$ cat config.mk
export PLATFORM = asap7
export DESIGN_NAME = fetch_unit
export DESIGN_NICKNAME = d
export VERILOG_FILES = /design/src/rtl/fetch_unit.sv
export SDC_FILE = /design/constraint.sdc
export NUM_CORES = 1
export LEC_CHECK = 0
export BUFFER_PORTS_ARGS = -buffer_cell BUFx2_ASAP7_75t_R
export CORE_ASPECT_RATIO = 1.2
export CORE_MARGIN = 2
export CORE_UTILIZATION = 28
export CORNER = BC
export CTS_CLUSTER_DIAMETER = 30
export CTS_CLUSTER_SIZE = 20
export DETAILED_ROUTE_END_ITERATION = 10
export GPL_TIMING_DRIVEN = 0
export SLEW_MARGIN = 0
export SYNTH_ARGS = -nofsm -noshare
export SYNTH_HDL_FRONTEND = slang
export SYNTH_SLANG_ARGS = --single-unit
export TNS_END_PERCENT = 1
$ cat constraint.sdc
# times in ps, capacitances in fF
create_clock -name clk -period 197 [get_ports clk]
set_clock_uncertainty 15 [all_clocks]
set_input_delay 29.55 -clock clk [delete_from_list [all_inputs] [get_ports clk]]
set_output_delay 29.55 -clock clk [all_outputs]
set_load 3 [all_outputs]
$ cat src/rtl/fetch_unit.sv
`default_nettype none
// ============================================================================
// Module   : fetch_unit
// Purpose  : Instruction fetch stage (PC, memory req/ack, op valid/ready,
//            redirect, ack timeout with retry). Optional: OPCODE_CHECK_EN.
// Revision : 1.0
// ============================================================================
module fetch_unit #(
    parameter logic [7:0] RESET_ADDR  = 8'h00,
    parameter int         ACK_TIMEOUT = 15
) (
    input  logic        clk,
    input  logic        rst,
    output logic        mem_req,
    output logic [7:0]  mem_addr,
    input  logic        mem_ack,
    input  logic [31:0] mem_rdata,
    output logic [31:0] op,
    output logic        op_valid,
    input  logic        op_ready,
    input  logic        redirect,
    input  logic [7:0]  redirect_addr,
    output logic [7:0]  pc,
    output logic        fetch_err,
    output logic        illegal_op
);

    localparam int c_cnt_w = (ACK_TIMEOUT > 1) ? $clog2(ACK_TIMEOUT) : 1;
    localparam logic [c_cnt_w-1:0] c_cnt_last =
        c_cnt_w'((ACK_TIMEOUT > 0) ? ACK_TIMEOUT - 1 : 0);

    typedef enum logic [1:0] {
        IDLE = 2'd0,
        REQ  = 2'd1,
        HOLD = 2'd2
    } state_t;

    state_t               r_state;
    logic [c_cnt_w-1:0]   r_cnt;
    logic                 w_illegal;
    logic                 w_timeout;

`ifdef OPCODE_CHECK_EN
    assign w_illegal = (mem_rdata[31:27] > 5'd15);
`else
    assign w_illegal = 1'b0;
`endif

    assign w_timeout = (ACK_TIMEOUT != 0) && (r_cnt == c_cnt_last);

    always_ff @(posedge clk) begin
        if (rst) begin
            r_state    <= IDLE;
            r_cnt      <= '0;
            pc         <= RESET_ADDR;
            mem_req    <= 1'b0;
            mem_addr   <= RESET_ADDR;
            op         <= 32'h0;
            op_valid   <= 1'b0;
            fetch_err  <= 1'b0;
            illegal_op <= 1'b0;
        end else begin
            fetch_err  <= 1'b0;
            illegal_op <= 1'b0;
            if (redirect) begin
                // Any in-flight ack or timeout in this cycle is dropped.
                pc       <= redirect_addr;
                op_valid <= 1'b0;
                mem_req  <= 1'b0;
                r_cnt    <= '0;
                r_state  <= IDLE;
            end else begin
                case (r_state)
                    IDLE: begin
                        mem_req  <= 1'b1;
                        mem_addr <= pc;
                        r_state  <= REQ;
                    end
                    REQ: begin
                        if (mem_ack) begin
                            op         <= w_illegal ? 32'h0 : mem_rdata;
                            illegal_op <= w_illegal;
                            op_valid   <= 1'b1;
                            pc         <= pc + 8'd1;
                            r_cnt      <= '0;
                            mem_req    <= 1'b0;
                            r_state    <= HOLD;
                        end else if (w_timeout) begin
                            fetch_err <= 1'b1;
                            r_cnt     <= '0;
                            mem_req   <= 1'b0;
                            r_state   <= IDLE;
                        end else begin
                            r_cnt <= r_cnt + 1'b1;
                        end
                    end
                    HOLD: begin
                        if (op_ready) begin
                            op_valid <= 1'b0;
                            mem_req  <= 1'b1;
                            mem_addr <= pc;
                            r_state  <= REQ;
                        end
                    end
                    default: begin
                        mem_req  <= 1'b0;
                        op_valid <= 1'b0;
                        r_state  <= IDLE;
                    end
                endcase
            end
        end
    end

endmodule
`default_nettype wire

# Word level (Yosys, flattened, before mapping)
# Index checks and enable logic that the tools add are counted.
[totals] regBits=57 wordCells=49
[classes] addsub=2 n_eq_ne=6 muxes=19 bitwise_logic=3 reduce_logical=11
[op_table] operator="8-bit 2-to-1 mux" count=4
[op_table] operator="8-bit case mux with 2 select lines" count=1
[op_table] operator="3-bit AND reduction" count=3
[op_table] operator="8-bit by 1-bit adder with 8-bit output (second input constant)" count=1
[op_table] operator="4-bit 2-to-1 mux" count=2
[op_table] operator="1-bit 2-to-1 mux" count=6
[op_table] operator="2-bit 2-to-1 mux" count=3
[op_table] operator="1-bit case mux with 3 select lines" count=2
[op_table] operator="2-bit case mux with 3 select lines" count=1
[op_table] operator="2-bit nonzero test" count=3
[op_table] operator="4-bit by 1-bit adder with 4-bit output (second input constant)" count=1
[op_table] operator="4-bit equality test (second input constant)" count=1
[op_table] operator="2-bit inequality test (second input constant)" count=2
[op_table] operator="2-bit AND reduction" count=2
[op_table] operator="4-bit OR reduction" count=1
[op_table] operator="3-bit inequality test (second input constant)" count=1
[op_table] operator="1-bit inverter" count=3
[op_table] operator="2-bit by 1-bit equality test with 1-bit output (second input constant)" count=1
[op_table] operator="2-bit equality test (second input constant)" count=1
[op_table] operator="2-bit zero test" count=1
[op_table] operator="2-bit OR reduction" count=1

# Longest topological paths before layout
# Gate-level depths: netlist of the first run.
[depth] ltp_word=4 mapped_depth=6

# Least setup slack after synthesis of the first run
# No wires, ideal clock.
[synth_timing] kind="flip-flop to flip-flop" from="register r_state[1]" to="register op[22]" setup_ps=10.1 arrival_time_ps=156.8 required_ps=171.9 setup_slack_ps=15.1 path_stages_with_launch=7 synth_period_minus_slack_ps=181.9 cell_sequence="DFFHQNx1 BUFx6f INVx2 OR4x2 BUFx6f OR2x2 OA211x2"
[synth_between] elab_chain_len=2
[synth_rtl] item="from (decl)" line="38" rtl="state_t r_state;"
[synth_rtl] item="from (signal assigned)" line="53" rtl="r_state <= IDLE;"
[synth_rtl] item="from (signal assigned)" line="71" rtl="r_state <= IDLE;"
[synth_rtl] item="from (signal assigned)" line="77" rtl="r_state <= REQ;"
[synth_rtl] item="2-bit by 1-bit equality test with 1-bit output" line="73" rtl="case (r_state)"
[synth_rtl] item="3-bit AND reduction (no source line)"
[synth_rtl] item="to (signal assigned)" line="81" rtl="op <= w_illegal ? 32'h0 : mem_rdata;"
[synth_rtl] item="to (decl)" line="18" rtl="output logic [31:0] op,"
# Every way passes these cells.
# A chain may end at the register's enable or synchronous reset.

# Final worst setup path of the first run
[layout_timing] from="register r_state[1]" to="register op[5]"
# Same word-level chain as after synthesis.

==> results of run 1 <==
routing by layer:
layer  up-vias  part of all wire [%]  routed length, µm
M1        1194                     -                  -
M2        1496                    42                402
M3         164                    41                400
M4          42                    12                118
M5           0                   4.7                 45
M6           0                     0                  0
M7           -                     0                  0
metrics by stage:
| step | util, % | hold slack, ps | area [µm²] | total power [mW] | setup WS (ps) |
|---|---|---|---|---|---|
| floorplan | - | 10.9 | 37.3 | 0.570 | 15.1 |
| global placement | 36.0 | 30.0 | 46.9 | 0.621 | 3.65 |
| detailed placement | 36.0 | 30.6 | 46.9 | 0.621 | 3.17 |
| CTS | 37.5 | 1.69 | 48.8 | 0.905 | 5.43 |
| global route | 37.5 | 0.888 | 48.8 | 0.922 | 0.134 |
| finish | 37.5 | 1.74 | 48.8 | 0.895 | 5.35 |
critical path: cells and delay by family (launching register included):
family	cells	cell delay [ps]
buffers and inverters	3	47
AO/OA/AOI/OAI	1	24
flip-flops	1	42
AND/OR/NAND/NOR	2	57
kinds of logic (layout without fill, tap and decap cells):
logic type / count (synthesis) / count (layout) / share of synthesized area [%]
xor gates and xnor gates: 2 / 2 / 0.859
buffers and inverters: 79 / 192 / 12.1
and+or+nand+nor: 81 / 81 / 20.0
other: 1 / 1 / 0.117
AOI/OAI and AO/OA: 73 / 73 / 23.2
DFF: 56 / 56 / 43.7
power by group through the flow:
stage	combinational [mW]	clock, mW	sequential [mW]
2_1_floorplan	0.0963	0	0.474
3_3_place_gp	0.146	0	0.475
3_5_place_dp	0.146	0	0.475
4_1_cts	0.152	0.295	0.458
5_1_grt	0.158	0.305	0.459
6_report	0.150	0.287	0.458
repair_timing:
action,CTS,global route
setup buffers,0,0
hold endpoints to repair,9,0
hold buffers,11,0
state kept, by name, indices dropped and copies added (netlist names):
name,cells
op,32
r_state,2
pc,8
op_valid,1
fetch_err,1
mem_addr,8
r_cnt,4
worst max-delay path by stage:
stage | startpoint | endpoint | slack [ps]
finish | r_state[1]$_SDFFE_PP0P_ | op[5]$_SDFFE_PP0P_ | 5
global route | pc[3]$_SDFFE_PP0P_ | pc[3] | 0.1
CTS | pc[3]$_SDFFE_PP0P_ | pc[3] | 5
detailed placement | r_state[1]$_SDFFE_PP0P_ | op[29]$_SDFFE_PP0P_ | 3
global placement | r_state[1]$_SDFFE_PP0P_ | op[29]$_SDFFE_PP0P_ | 4
floorplan | r_state[1]$_SDFFE_PP0P_ | op[22]$_SDFFE_PP0P_ | 15
area by class of cell:
| class | count | area (µm²) | area share (%) |
|---|---|---|---|
| tap | 92 | 2.68 | 5.50 |
| buffer | 18 | 1.75 | 3.58 |
| timing repair buffer | 105 | 7.65 | 15.7 |
| clock buffer | 8 | 1.14 | 2.33 |
| inverter | 61 | 2.77 | 5.68 |
| sequential | 56 | 16.3 | 33.5 |
| multi-input combinational | 156 | 16.4 | 33.7 |
| tie | 1 | 0.0437 | 0.0896 |
layout by cell type (no fill, tap or decap), types with 2 or more instances in the layout:
| cell type | Yosys | routed |
|---|---|---|
| NOR2x1 | 9 | 9 |
| OR2x4 | 2 | 2 |
| AND2x2 | 8 | 8 |
| OR3x1 | 6 | 6 |
| BUFx3 | 5 | 5 |
| INVx1 | 58 | 58 |
| DFFHQNx1 | 56 | 56 |
| OA211x2 | 44 | 44 |
| OR4x2 | 3 | 3 |
| AND4x1 | 2 | 2 |
| OA21x2 | 8 | 8 |
| AO31x2 | 2 | 2 |
| AO21x1 | 9 | 9 |
| BUFx6f | 5 | 5 |
| BUFx2 | 8 | 114 |
| OR2x2 | 30 | 30 |
| NAND2x1 | 6 | 6 |
| BUFx4 | 0 | 5 |
| AND3x1 | 7 | 7 |
| OR4x1 | 2 | 2 |
| AO32x1 | 3 | 3 |
| AND5x1 | 5 | 5 |
==> qor.txt, run 1 <==
Worst hold path endpoint: op_valid$_SDFFE_PP0P_
GR M3 Demand/Resource: 8.12%
Synth top cells by count: 58 x INVx1, 56 x DFFHQNx1, 44 x OA211x2
FILL cells: 673
Sw Share: 24.9%
Vias per cell: 5.83
Reg clk slew, reported paths: 25 ps
Worst Reg-to-Reg Cells: 6
Asr flop ratio synth: 0%
Area contributors post-synth: DFFHQNx1 44%, OA211x2 14%, OR2x2 7.0%
Diode count: 0
Post-synth top area share: 43.7%
Pin count of the biggest net entering global routing: 17
Combinational share of power: 16.7%
Port Buffer Count: 94
FMAX: 5220 MHz
Sink Count: 56
Depth of the worst hold-timing path: 4
Worst setup SP type: flip-flop
Total Routed Length: 966 µm
Max-slew violations: 0
# IOs: 97
Worst path required time: 227 ps
RD Place Congestion: 0.531
Row Count: 46
Final setup vio count: 0
Cell-internal power: 0.672 mW
Top-count cell post-synth: INVx1
Gr ovfl total: 0
Top FF cell, synth: DFFHQNx1
Yosys reg bits: 56
Clk buf depth: 2
Peak supply drop: 5.34 mV
Leakage power: 32.3 nW
Cell taking the most area after synthesis: DFFHQNx1
Vias in the first global route: 2675
Drt first pass iters: 3
Post-route ant nets: 0
Syn_area_per_cell: 0.128 µm²
Hpwl dp: 771 µm
Max stage delay cell, worst path: DFFHQNx1
Status: finished, final reports clean
Critical Path AT: 222 ps
Slew headroom: 86.6%
Placed Cells: 478
First-pass GRT wire length: 1470 µm
Setup repair after global routing missed its margin: no
Hold WC Path Type: primary input to flip-flop
Layout cell share with drive strength beyond 1: 58.3%
CTS tree: done
Yosys warns: 1
Initial DRC count: 54
Worst slew pin tran: 42.8 ps
Worst path cell trace: BUFx6f > INVx2 > OR4x2 > BUFx6f > OR2x2 > OA211x2
RR Startpoint: r_state[1]$_SDFFE_PP0P_
Syn Inst Count: 292
WL/cell: 1.94 µm
Crit Path Class: flip-flop to flip-flop
H-tree levels: 2
Die Height: 16.6 µm
# DRC: 0
M2 usage: 10.7%
GR Util M4: 2.82%
CTS resizes: 0
Reg2reg end: op[5]$_SDFFE_PP0P_
Worst Path Max Fanout: 10
Die area: 242 µm²
Sequential power share: 51.2%
Max-Cap Viols: 0
Sequential fraction of the synthesis area: 43.7%
Gr usage total: 4.72%
Die X: 14.5 µm
Synthesized cell area: 37.3 µm²
NetSw: 0.223 mW
Clock root cell: BUFx4
Min Tclk post-route: 192 ps
Core footprint: 130 µm²
Syn Nets: 337
Starting Density: 28.7%
Fin cells: 497
Crit-path max cell delay: 42 ps
Worst path most repeated cell: BUFx6f
Clk pwr share: 32.1%
R2R Setup Slk: 5 ps
Later-pin clock latency in the skew report: 46 ps
Fin. Hold Viols: 0
Hold path start: op_ready
Power density over cell area: 18300 mW/mm²
Setup TNS: 0 ps
Nets@finish: 449
Fin crit share: 97.3%
Gr busiest metal: M2
CTS Buf Count: 5
Vias: 2896
Yosys cell types: 35
CP endpoint kind: flip-flop
Area grow syn2layout: 30.7%
Note: power is estimated with default switching activity, not from simulation.
==> inputs of run 2 (changes only) <==
PLACE_DENSITY = 0.59   (was unset)
==> qor.txt, run 2 (same netlist as run 1, synthesis figures left out) <==
Peak supply drop: 5.50 mV
Reg clk slew, reported paths: 23 ps
Die Height: 16.6 µm
Combinational share of power: 17.9%
Worst path required time: 227 ps
Most frequent cells in the layout: 113 x BUFx2, 58 x INVx1, 55 x DFFHQNx1
Critical Path AT: 220 ps
Worst Path Max Fanout: 10
Clock root cell: BUFx4
Vias per cell: 5.87
Dpl ws: 3.71 ps
Placed Cells: 478
Clk buf depth: 2
Vias in the first global route: 2745
Gr ovfl total: 0
GR M3 Demand/Resource: 8.65%
Diode count: 0
Min Tclk post-route: 190 ps
Hold WC Path Type: primary input to flip-flop
Commonest non-fill, non-tap cell in the layout: BUFx2
Worst slew pin tran: 43.6 ps
GR Util M4: 2.32%
M2 usage: 10.8%
Max reg flops: 32
Row Count: 46
Max-slew violations: 0
Sequential power share: 54.9%
Sw Share: 27.3%
Largest regs: op x32, mem_addr x8, pc x8
Slew headroom: 86.4%
CTS tree: done
Vias: 2916
Drt first pass iters: 2
Crit Path Class: flip-flop to flip-flop
Cell-internal power: 0.606 mW
Status: finished, final reports clean
Post-route ant nets: 0
RD Place Congestion: 0.535
H-tree levels: 2
Gr busiest metal: M2
First-pass GRT wire length: 1510 µm
Fin cells: 497
WL/cell: 1.96 µm
Starting Density: 28.7%
Later-pin clock latency in the skew report: 45 ps
Die area: 242 µm²
Finished Core Util: 37.3%
Layout cell share with drive strength beyond 1: 58.5%
Die X: 14.5 µm
Setup repair after global routing missed its margin: no
Leakage power: 32.0 nW
Setup ws final: 7.37 ps
NetSw: 0.228 mW
Core footprint: 130 µm²
Final setup vio count: 0
# DRC: 0
Sink Count: 56
Nets@finish: 449
Initial DRC count: 42
Fin crit share: 96.3%
Clk pwr share: 27.1%
FMAX: 5270 MHz
Gr usage total: 4.80%
Max-Cap Viols: 0
Worst setup SP type: flip-flop
Hpwl dp: 779 µm
Area grow syn2layout: 29.9%
Setup TNS: 0 ps
Port Buffer Count: 94
Pin count of the biggest net entering global routing: 18
Power density over cell area: 17200 mW/mm²
# IOs: 97
Total Routed Length: 972 µm
Largest Register: op
CTS Buf Count: 5
Fin. Hold Viols: 0
CP endpoint kind: flip-flop
run 2: cell count changes in the layout (fill, tap and decap cells not counted):
cell      previous run  this run
BUFx2              114       113
BUFx24               1         0
DFFHQNx1            56        55
DFFHQNx2             0         1
INVx3                1         2
INVx5                1         2
run 2: worst max-delay path, stage by stage, from the launching register on:
cell,delay [ps]
DFFHQNx1,41
BUFx6f,17
INVx2,10
OR4x2,39
BUFx6f,20
OR2x2,17
OA211x2,24
run 2: worst paths after layout:
path	startpoint	slack, ps	to	cells after the start
min reg2reg	op[17]$_SDFFE_PP0P_	37	op[17]$_SDFFE_PP0P_	2
max reg2reg	r_state[1]$_SDFFE_PP0P_	7	op[22]$_SDFFE_PP0P_	6
min	op_ready	3	op_valid$_SDFFE_PP0P_	4
max	r_state[1]$_SDFFE_PP0P_	7	op[22]$_SDFFE_PP0P_	6
run 2: power by group through the flow:
stage | clock, mW | combinational (mW) | sequential (mW)
after floorplan | 0 | 0.0963 | 0.474
after global placement | 0 | 0.146 | 0.475
after detailed placement | 0 | 0.146 | 0.475
after CTS | 0.235 | 0.152 | 0.458
after global routing | 0.243 | 0.158 | 0.459
final | 0.226 | 0.150 | 0.458
run 2: stage by stage:
step	total power [mW]	hold WS, ps	instance area, µm²
5_1_grt	0.860	1.17	48.5
6_report	0.833	3.36	48.5
3_5_place_dp	0.621	30.2	46.9
4_1_cts	0.844	1.63	48.5
3_3_place_gp	0.621	30.1	46.9
2_1_floorplan	0.570	10.9	37.3
run 2: layout make-up:
type,count,area (µm²)
fillers,688,81.6
multi-input cells,156,16.4
flip-flops and latches,56,16.3
repair buffers,105,7.65
inverters,61,2.77
well taps,92,2.68
plain buffers,18,1.75
clock buffers,6,0.627
clock inverters,2,0.175
tie cells,1,0.0437
run 2: per-layer routing:
layer / wire, µm / vias to the layer above
M5: 51 / 2
M6: 0 / 0
M2: 416 / 1511
M3: 409 / 161
M7: 0 / -
M4: 95 / 48
M1: - / 1194
run 2: repair_timing:
action | CTS | global route
endpoints found under the setup margin | 0 | 1
resized for setup | 0 | 1
endpoints found under the hold margin | 9 | 0
hold buffers | 11 | 0
setup buffers | 0 | 0
